<file path="config.mk">
export PLATFORM = ihp-sg13g2
export DESIGN_NAME = frq_seq_ctrl_flat
export DESIGN_NICKNAME = d
export VERILOG_FILES = /design/src/rtl/frq_seq_ctrl_if.sv /design/src/rtl/frq_seq_ctrl.sv /design/src/flat_wrapper.sv
export SDC_FILE = /design/constraint.sdc
export NUM_CORES = 1
export LEC_CHECK = 0
export BUFFER_PORTS_ARGS = -buffer_cell sg13g2_buf_2
export CAP_MARGIN = 20
export CORE_MARGIN = 18
export CORE_UTILIZATION = 44
export CTS_CLUSTER_SIZE = 5
export DETAILED_ROUTE_END_ITERATION = 12
export MAX_ROUTING_LAYER = Metal4
export PLACE_DENSITY = 0.7
export SLEW_MARGIN = 30
export SYNTH_ARGS = -nofsm -noshare
export SYNTH_HDL_FRONTEND = slang
export SYNTH_SLANG_ARGS = --single-unit
</file>
<file path="constraint.sdc">
create_clock -name clk -period 0.87 [get_ports clk]
set_input_delay 0.087 -clock clk [delete_from_list [all_inputs] [get_ports clk]]
set_output_delay 0.087 -clock clk [all_outputs]
set_load 0.03 [all_outputs]
</file>
<file path="src/rtl/frq_seq_ctrl_if.sv">
`default_nettype none
// ============================================================================
// Module   : frq_seq_ctrl_if
// Purpose  : Bundles the frame request, divider handshake and status signals
//            of frq_seq_ctrl.
//   master : frame requester / divider side (drives start, msg, SW, co)
//   slave  : frq_seq_ctrl itself (drives div_ld, div_SW, sel, ser_out,
//            busy, done, err)
// Signals  : start   - request to transmit one frame
//            msg     - 5-bit frame payload, sent MSB first
//            SW      - 3-bit divider ratio select for the frame
//            co      - divider carry-out tick (one-cycle pulse)
//            div_ld  - one-cycle load strobe to the loadable divider
//            div_SW  - latched SW driven to the divider
//            sel     - divider mux select (1 = loadable, 0 = free-running)
//            ser_out - serial frame bit (idles high)
//            busy    - frame active
//            done    - one-cycle completion pulse
//            err     - one-cycle timeout pulse
// Revision : 1.0 - initial release
// ============================================================================
interface frq_seq_ctrl_if;
    logic       start;
    logic [4:0] msg;
    logic [2:0] SW;
    logic       co;
    logic       div_ld;
    logic [2:0] div_SW;
    logic       sel;
    logic       ser_out;
    logic       busy;
    logic       done;
    logic       err;

    modport master (
        output start, msg, SW, co,
        input  div_ld, div_SW, sel, ser_out, busy, done, err
    );

    modport slave (
        input  start, msg, SW, co,
        output div_ld, div_SW, sel, ser_out, busy, done, err
    );
endinterface
`default_nettype wire

</file>
<file path="src/rtl/frq_seq_ctrl.sv">
`default_nettype none
// ============================================================================
// Module   : frq_seq_ctrl
// Purpose  : Frame sequencer that loads a divider ratio, then shifts a 5-bit
//            payload out MSB first, one bit per divider carry-out tick.
//            Aborts with an err pulse if the divider stays silent for
//            TIMEOUT cycles while sending.
// Ports    : clk  - system clock, rising edge
//            rst  - synchronous active-high reset
//            bus  - frq_seq_ctrl_if.slave (request, divider and status)
// Params   : TIMEOUT - max SEND cycles without co before abort
// Macros   : FRQ_SEQ_PARITY_EN - when defined, an even-parity bit (XOR of
//            msg) is appended, making the frame 6 bits long
// Revision : 1.0 - initial release
// ============================================================================
module frq_seq_ctrl #(
    parameter int TIMEOUT = 255
) (
    input  wire logic         clk,
    input  wire logic         rst,
    frq_seq_ctrl_if.slave     bus
);

`ifdef FRQ_SEQ_PARITY_EN
    localparam int c_NBITS = 6;
`else
    localparam int c_NBITS = 5;
`endif

    localparam logic [2:0] c_LAST_BIT = 3'(c_NBITS - 1);
    localparam int         c_WAIT_W   = (TIMEOUT < 2) ? 1 : $clog2(TIMEOUT + 1);
    localparam logic [c_WAIT_W-1:0] c_WAIT_LAST = c_WAIT_W'(TIMEOUT - 1);

    typedef enum logic [1:0] {
        IDLE = 2'd0,
        LOAD = 2'd1,
        SEND = 2'd2,
        DONE = 2'd3
    } state_t;

    state_t                r_state;
    state_t                w_state_nxt;
    logic [c_NBITS-1:0]    r_shift;
    logic [2:0]            r_bit_cnt;
    logic [c_WAIT_W-1:0]   r_wait;
    logic [2:0]            r_div_sw;
    logic                  r_err;
    logic                  w_accept;
    logic                  w_abort;

    // ------------------------------------------------------------------
    // State register
    // ------------------------------------------------------------------
    always_ff @(posedge clk) begin
        if (rst) begin
            r_state <= IDLE;
        end else begin
            r_state <= w_state_nxt;
        end
    end

    // ------------------------------------------------------------------
    // Next-state logic
    // ------------------------------------------------------------------
    always_comb begin
        w_state_nxt = r_state;
        w_accept    = 1'b0;
        w_abort     = 1'b0;
        case (r_state)
            IDLE: begin
                if (bus.start) begin
                    w_accept    = 1'b1;
                    w_state_nxt = LOAD;
                end
            end
            LOAD: begin
                w_state_nxt = SEND;
            end
            SEND: begin
                // A co tick takes priority over a simultaneous timeout.
                if (bus.co) begin
                    if (r_bit_cnt == c_LAST_BIT) begin
                        w_state_nxt = DONE;
                    end
                end else if (r_wait == c_WAIT_LAST) begin
                    w_abort     = 1'b1;
                    w_state_nxt = IDLE;
                end
            end
            DONE: begin
                w_state_nxt = IDLE;
            end
            default: begin
                w_state_nxt = IDLE;
            end
        endcase
    end

    // ------------------------------------------------------------------
    // Datapath: payload shifter, bit counter, silence counter
    // ------------------------------------------------------------------
    always_ff @(posedge clk) begin
        if (rst) begin
            r_shift   <= '0;
            r_bit_cnt <= '0;
            r_wait    <= '0;
            r_div_sw  <= '0;
            r_err     <= 1'b0;
        end else begin
            // err is registered so it appears in the first IDLE cycle.
            r_err <= w_abort;
            if (w_accept) begin
`ifdef FRQ_SEQ_PARITY_EN
                r_shift <= {bus.msg, ^bus.msg};
`else
                r_shift <= bus.msg;
`endif
                r_div_sw  <= bus.SW;
                r_bit_cnt <= '0;
                r_wait    <= '0;
            end else if (r_state == SEND) begin
                if (bus.co) begin
                    r_shift   <= {r_shift[c_NBITS-2:0], 1'b0};
                    r_bit_cnt <= r_bit_cnt + 3'd1;
                    r_wait    <= '0;
                end else begin
                    r_wait    <= r_wait + 1'b1;
                end
            end
        end
    end

    // ------------------------------------------------------------------
    // Outputs (decoded from registered state)
    // ------------------------------------------------------------------
    assign bus.div_ld  = (r_state == LOAD);
    assign bus.div_SW  = r_div_sw;
    assign bus.busy    = (r_state != IDLE);
    assign bus.sel     = (r_state != IDLE);
    assign bus.ser_out = (r_state == SEND) ? r_shift[c_NBITS-1] : 1'b1;
    assign bus.done    = (r_state == DONE);
    assign bus.err     = r_err;

endmodule
`default_nettype wire

</file>
<file path="src/flat_wrapper.sv">
// flat-port wrapper written by rule: the top's interface ports become plain ports
module frq_seq_ctrl_flat 
#(
    parameter int TIMEOUT = 255
)
  (clk, rst, bus_start, bus_msg, bus_SW, bus_co, bus_div_ld, bus_div_SW, bus_sel, bus_ser_out, bus_busy, bus_done, bus_err);
  frq_seq_ctrl_if bus_i ();
  input  wire logic clk;
  input  wire logic rst;
  input wire logic [$bits(bus_i.start)-1:0] bus_start;
  input wire logic [$bits(bus_i.msg)-1:0] bus_msg;
  input wire logic [$bits(bus_i.SW)-1:0] bus_SW;
  input wire logic [$bits(bus_i.co)-1:0] bus_co;
  output wire logic [$bits(bus_i.div_ld)-1:0] bus_div_ld;
  output wire logic [$bits(bus_i.div_SW)-1:0] bus_div_SW;
  output wire logic [$bits(bus_i.sel)-1:0] bus_sel;
  output wire logic [$bits(bus_i.ser_out)-1:0] bus_ser_out;
  output wire logic [$bits(bus_i.busy)-1:0] bus_busy;
  output wire logic [$bits(bus_i.done)-1:0] bus_done;
  output wire logic [$bits(bus_i.err)-1:0] bus_err;
  assign bus_i.start = bus_start;
  assign bus_i.msg = bus_msg;
  assign bus_i.SW = bus_SW;
  assign bus_i.co = bus_co;
  assign bus_div_ld = bus_i.div_ld;
  assign bus_div_SW = bus_i.div_SW;
  assign bus_sel = bus_i.sel;
  assign bus_ser_out = bus_i.ser_out;
  assign bus_busy = bus_i.busy;
  assign bus_done = bus_i.done;
  assign bus_err = bus_i.err;
  frq_seq_ctrl #(.TIMEOUT(TIMEOUT)) u_core (.clk(clk), .rst(rst), .bus(bus_i));
endmodule
</file>
==> metrics.txt, run 1 <==
Worst-path clk slew 0.08 ns; worst reg2reg endpoint u_core.r_wait[1]; CP Max Fanout 5; Metal3 Wirelength 1690 um; crit end category flip-flop; share of cells above drive strength 1 31.0%; CP Class reg2reg; Clock Skew 0.0113 ns; r2r worst-path depth 6; RR Startpoint u_core.r_state[0]; Setup WS pre-CTS -0.0227 ns; Num CTS Buffers 5; Die X 106 um; clock tree buffer depth 2; multiplexer area fraction after synthesis 2.54%; routed wl Metal4 128 um; crit path cell chain buf_1 -> nand2b_2 -> buf_2 -> nor4_2 -> a21oi_1 -> nor2_2; GRT Overall Usage 7.55%; grt ovf 0; max-cap viol count 0; TritonRoute pass-1 iters 4; nets 212; Hold Crit Start bus_msg[1]; Layout Utilization 60.9%; Pleak 129 nW; later-pin clock latency in the skew report 0.21 ns; largest family of logic cells by synthesized area simple AND/OR/NAND/NOR gates; CP startpoint kind flip-flop; Seq/Total Area, Yosys 50.4%; status finished, violations left; Post-Syn Area 0.00214 mm^2; max-fanout violation count 0; Netlist cell types 28; Total Die Area 0.0112 mm^2; worst vdd ir 3.30 mV; Hold Crit Depth 3; Worst Hold Path EP u_core.r_shift[1]; #FFs+latches synth 22; power per cell area 718 mW/mm^2; complex-gate fraction of the synthesized area 10.1%; well tap count 0; CTS root buf buf_2; number of diodes 0; mean routed wirelength per cell 20.8 um; fin. max-slew vios 0; failing checks negative setup slack; vias in the first global route 1,113; xor/xnor share of the synthesized area 3.39%; Syn. warnings 1; first-pass GRT wire length 6520 um; Vias 1,074; simple-gate area share of the yosys netlist 25.9%; post-route ant nets 0; initial antenna violation count 0; Metal2 wire length 2340 um; GP Congestion 0.554; Worst Path Required 0.97 ns; Initial Utilization 45.5%; Design Power 2.06 mW; final setup margin -0.0650 ns; hold-fix buffers at CTS 0; TritonCTS clock tree built; syn_area_per_cell 17.0 um^2; Crit-path slowest cell dfrbpq_2; Fin Hold WS 0.0450 ns; Max stage delay on crit path 0.21 ns; Residual DRC 0; Final Critical Period 0.935 ns; # setup viols final 18; hpwl dp 2760 um; Hold Violations, Final 0; pin count of the biggest net entering global routing 9; synthesis-to-layout area growth 33.9%; Ports 21; initial DRC count 47; Worst R2R Setup Slack -0.06 ns; vias per cell 5.37; RSZ-0062 raised after global routing yes; final WL 4160 um; I/O Buffers 20; Arr. time, crit path 1.04 ns; FMAX 1070 MHz; FP Rows 18; fin crit share 107%; Core ar. 0.00470 mm^2; H-tree depth reported by CTS 2; clock sinks 22; Least-Margin Pin Slew 0.160 ns; chip height 106 um; Setup TNS -0.595 ns; max_slew headroom 93.6%; Hold Path Class in2reg; cells after synthesis 126
## timing repair
item                       CTS  global route
setup buffers               17             1
resized for setup           19            15
pin swaps                    9             9
setup endpoints to repair   20            26
## metrics by stage
| step | cell area [um^2] | std cells |
|---|---|---|
| floorplan | 2290 | 147 |
| global placement | 2500 | 176 |
| detailed placement | 2500 | 176 |
| CTS | 2790 | 200 |
| global route | 2860 | 200 |
| finish | 2860 | 200 |
## routing by layer
metal | share of wire [%] | vias to the layer above | GRT usage [%]
Metal5 | 0 | - | -
Metal4 | 3.1 | 0 | 0
Metal2 | 56 | 477 | 14.4
Metal1 | - | 573 | -
Metal3 | 41 | 24 | 8.05
## registers in the layout, summed over array words and instances, names as in the netlist
register           cells
u_core.r_bit_cnt       3
u_core.r_wait          8
u_core.r_shift         5
u_core.bus.div_SW      3
u_core.bus.err         1
u_core.r_state         2
## cell families (layout without fill, tap and decap cells)
family,count (synthesis),after routing
and+or+nand+nor,59,59
AOI/OAI and AO/OA,23,23
DFF,22,22
buffers and inverters,13,66
xor gates and xnor gates,5,5
muxes,3,3
other,1,22
## cells in the final DEF, fill, tap and decap left out, drive strengths merged
cell / instances
buf: 61
tiehi: 22
dfrbpq: 22
a21oi: 13
nor2: 12
nor3: 9
nand2: 8
o21ai: 6
and2: 5
nand3: 5
xor2: 5
nand2b: 5
inv: 5
nor2b: 5
a22oi: 4
nand4: 4
mux2: 3
and4: 2
nor4: 2
or2: 1
nand3b: 1
## cell usage after synthesis (all sizes together)
cell type / n / area, um^2
or2: 1 / 10.9
nor2b: 5 / 56.2
nand4: 4 / 43.5
nor2: 12 / 90.7
mux2: 3 / 54.4
a22oi: 4 / 43.4
and2: 5 / 45.4
tiehi: 1 / 7.26
o21ai: 6 / 54.4
nor3: 9 / 88.9
inv: 3 / 16.3
a21oi: 13 / 118
nand3: 5 / 45.4
nand2: 8 / 58.1
and4: 2 / 29.0
xor2: 5 / 72.6
nand3b: 1 / 12.7
buf: 10 / 142
nor4: 2 / 21.8
dfrbpq: 22 / 1080
nand2b: 5 / 50.8
## report_power, final
group	internal [mW]	switching (mW)
combinational	0.136	0.146
clock	0.122	0.237
sequential	1.40	0.0134
total	1.66	0.397
## how the worst max path moves through the flow
stage / from / end / slack (ns)
5_1_grt: u_core.r_state[1] / u_core.r_wait[7] / -0.14
6_report: u_core.r_state[0] / u_core.r_wait[1] / -0.06
3_5_place_dp: u_core.r_state[1] / u_core.r_wait[7] / -0.02
2_1_floorplan: u_core.r_state[1] / u_core.r_wait[7] / 0.003
4_1_cts: u_core.r_state[1] / bus_ser_out / -0.05
3_3_place_gp: u_core.r_state[1] / u_core.r_wait[2] / -0.01
## layout make-up
class                   instances  area [um^2]
multi-input cells              90          989
flip-flops and latches         22         1090
fillers                       245         1840
clock inverters                 2         10.9
repair buffers                 56          553
inverters                       3         18.1
tie cells                      22          160
clock buffers                   5         45.4
## worst max-delay path, delay by kind of cell, from the launching register on
family | cells | cell delay (ns)
simple gates | 3 | 0.34
flops | 1 | 0.21
buf+inv | 2 | 0.21
compound gates | 1 | 0.07
(Power assumes the default switching activity.)
==> run 2: changes to the inputs <==
--- a/config.mk
+++ b/config.mk
@@ -8,11 +8,11 @@
 export BUFFER_PORTS_ARGS = -buffer_cell sg13g2_buf_2
 export CAP_MARGIN = 20
 export CORE_MARGIN = 18
-export CORE_UTILIZATION = 44
+export CORE_UTILIZATION = 50
 export CTS_CLUSTER_SIZE = 5
 export DETAILED_ROUTE_END_ITERATION = 12
 export MAX_ROUTING_LAYER = Metal4
-export PLACE_DENSITY = 0.7
+export PLACE_DENSITY = 0.78
 export SLEW_MARGIN = 30
 export SYNTH_ARGS = -nofsm -noshare
 export SYNTH_HDL_FRONTEND = slang
==> metrics.txt, run 2 (synthesized netlist as in run 1, its figures left out) <==
later-pin clock latency in the skew report 0.20 ns (was 0.21 ns); crit path cell chain buf_1 -> nand3b_1 -> buf_4 -> buf_1 -> and2_1 -> mux2_1 -> nor2b_1 (was buf_1 -> nand2b_2 -> buf_2 -> nor4_2 -> a21oi_1 -> nor2_2); fin crit share 105% (was 107%); CP Class reg2reg (unchanged); initial antenna violation count 0 (unchanged); most frequent cells in the layout buf_2 (26), tiehi (22), buf_1 (19) (was buf_1 (29), buf_2 (24), tiehi (22)); FP Rows 17 (was 18); GRT Overall Usage 7.48% (was 7.55%); Initial Utilization 51.4% (was 45.5%); H-tree depth reported by CTS 2 (unchanged); post-route ant nets 0 (unchanged); Arr. time, crit path 1.01 ns (was 1.04 ns); final setup margin -0.0456 ns (was -0.0650 ns); FMAX 1090 MHz (was 1070 MHz); DR top layer Metal4 (unchanged); Core ar. 0.00416 mm^2 (was 0.00470 mm^2); number of diodes 0 (unchanged); share of cells above drive strength 1 32.3% (was 31.0%); initial DRC count 54 (was 47); power per cell area 725 mW/mm^2 (was 718 mW/mm^2); clock sinks 22 (unchanged); Fin Hold WS 0.0478 ns (was 0.0450 ns); max_slew headroom 93.5% (was 93.6%); max reg flops 8 (unchanged); max-fanout violation count 0 (unchanged); Hold Violations, Final 0 (unchanged); Hold Path Class in2reg (unchanged); fin. max-slew vios 0 (unchanged); mean routed wirelength per cell 20.5 um (was 20.8 um); nets 207 (was 212); Design Power 2.05 mW (was 2.06 mW); Largest Register u_core.r_wait (unchanged); Fill cells 204 (was 245); Setup TNS -0.160 ns (was -0.595 ns); # setup viols final 9 (was 18); CP startpoint kind flip-flop (unchanged); Residual DRC 0 (unchanged); routed wl Metal4 167 um (was 128 um); Clock Skew 0.00526 ns (was 0.0113 ns); area occupied by multi-input gates 969 um^2 (was 989 um^2); Total Die Area 0.0103 mm^2 (was 0.0112 mm^2); hpwl dp 2830 um (was 2760 um); CTS root buf buf_2 (unchanged); Die X 101 um (was 106 um); Worst-path clk slew 0.07 ns (was 0.08 ns); failing checks negative setup slack (unchanged); Metal2 wire length 2310 um (was 2340 um); crit end category flip-flop (unchanged); status finished, violations left (unchanged); grt ovf 0 (unchanged); chip height 101 um (was 106 um); clock tree buffer depth 2 (unchanged); Vias 1,083 (was 1,074); pin count of the biggest net entering global routing 9 (unchanged); commonest non-fill, non-tap cell in the layout buf_2 (was buf_1); TritonCTS clock tree built (unchanged); final WL 3990 um (was 4160 um); max-cap viol count 0 (unchanged); Pleak 101 nW (was 129 nW); Critical path buffers and inverters 3 (was 2); well tap count 0 (unchanged); Least-Margin Pin Slew 0.162 ns (was 0.160 ns); synthesis-to-layout area growth 32.0% (was 33.9%); Ports 21 (unchanged); Num CTS Buffers 5 (unchanged); TritonRoute pass-1 iters 4 (unchanged); CP top delay family buffers and inverters (was simple AND/OR/NAND/NOR gates); FF+latch area 0.00109 mm^2 (about the same); worst vdd ir 4.99 mV (was 3.30 mV); most used cell, CP buf_1; vias per cell 5.55 (was 5.37); CP Max Fanout 5 (unchanged); I/O Buffers 20 (unchanged); first-pass GRT wire length 6140 um (was 6520 um); Final Critical Period 0.916 ns (was 0.935 ns); Metal3 Wirelength 1510 um (was 1690 um); vias in the first global route 1,030 (was 1,113); Max stage delay on crit path 0.22 ns (was 0.21 ns); GP Congestion 0.622 (was 0.554); Worst Path Required 0.96 ns (was 0.97 ns); Regs by FF count u_core.r_wait (8), u_core.r_shift (5) (unchanged); Crit-path slowest cell dfrbpq_2 (unchanged); RSZ-0062 raised after global routing yes (unchanged)
[run 2: changes by cell type in the layout (fill, tap and decap cells not counted), sizes merged]
cell	before	now
buf	61	56
[run 2: area by class of cell]
cell class	instances	area share, %
tie	22	5.66
multi-input combinational	90	34.3
clock inverter	2	0.386
sequential	22	38.5
clock buffer	5	1.61
timing repair buffer	51	18.9
inverter	3	0.643
[run 2: final timing paths]
kind                             start                    to  slack (ns)  cells past startpoint
setup / recovery     u_core.r_state[1]     u_core.r_shift[0]       -0.05                      7
hold / removal               bus_SW[0]  u_core.bus.div_SW[0]        0.05                      3
setup reg to reg     u_core.r_state[1]     u_core.r_shift[0]       -0.05                      7
hold reg to reg   u_core.bus.div_SW[2]  u_core.bus.div_SW[2]        0.31                      2
[run 2: per-stage QoR]
step / area (um^2) / util [%] / setup WS (ns) / std cells
after floorplan: 2290 / - / 0.00315 / 147
after global placement: 2500 / 60.0 / -0.00377 / 175
after detailed placement: 2500 / 60.0 / -0.0463 / 175
after CTS: 2600 / 62.4 / -0.0268 / 185
after global routing: 2820 / 67.8 / -0.117 / 195
final: 2820 / 67.8 / -0.0456 / 195
[run 2: routing by layer]
layer	vias up	global-route usage [%]
Metal4	0	0.0939
Metal1	563	-
Metal5	-	-
Metal2	488	15.5
Metal3	32	7.05
[run 2: power breakdown]
part | internal, mW | total [mW] | switching [mW]
clock | 0.122 | 0.347 | 0.225
combinational | 0.136 | 0.282 | 0.146
sequential | 1.40 | 1.42 | 0.0163
total | 1.66 | 2.05 | 0.387
[run 2: worst reg2reg max path, delay by kind of cell, from the launching register on]
family	cells	stage delay, ns
flops	1	0.22
simple gates	3	0.23
buf+inv	3	0.26
mux	1	0.11
[run 2: what timing repair did]
item | CTS | global route
setup endpoints to repair | 19 | 25
pin swaps | 3 | 12
gates resized for setup | 6 | 24
setup buffers | 3 | 10
hold buffers | 0 | 0
gates cloned | 0 | 0
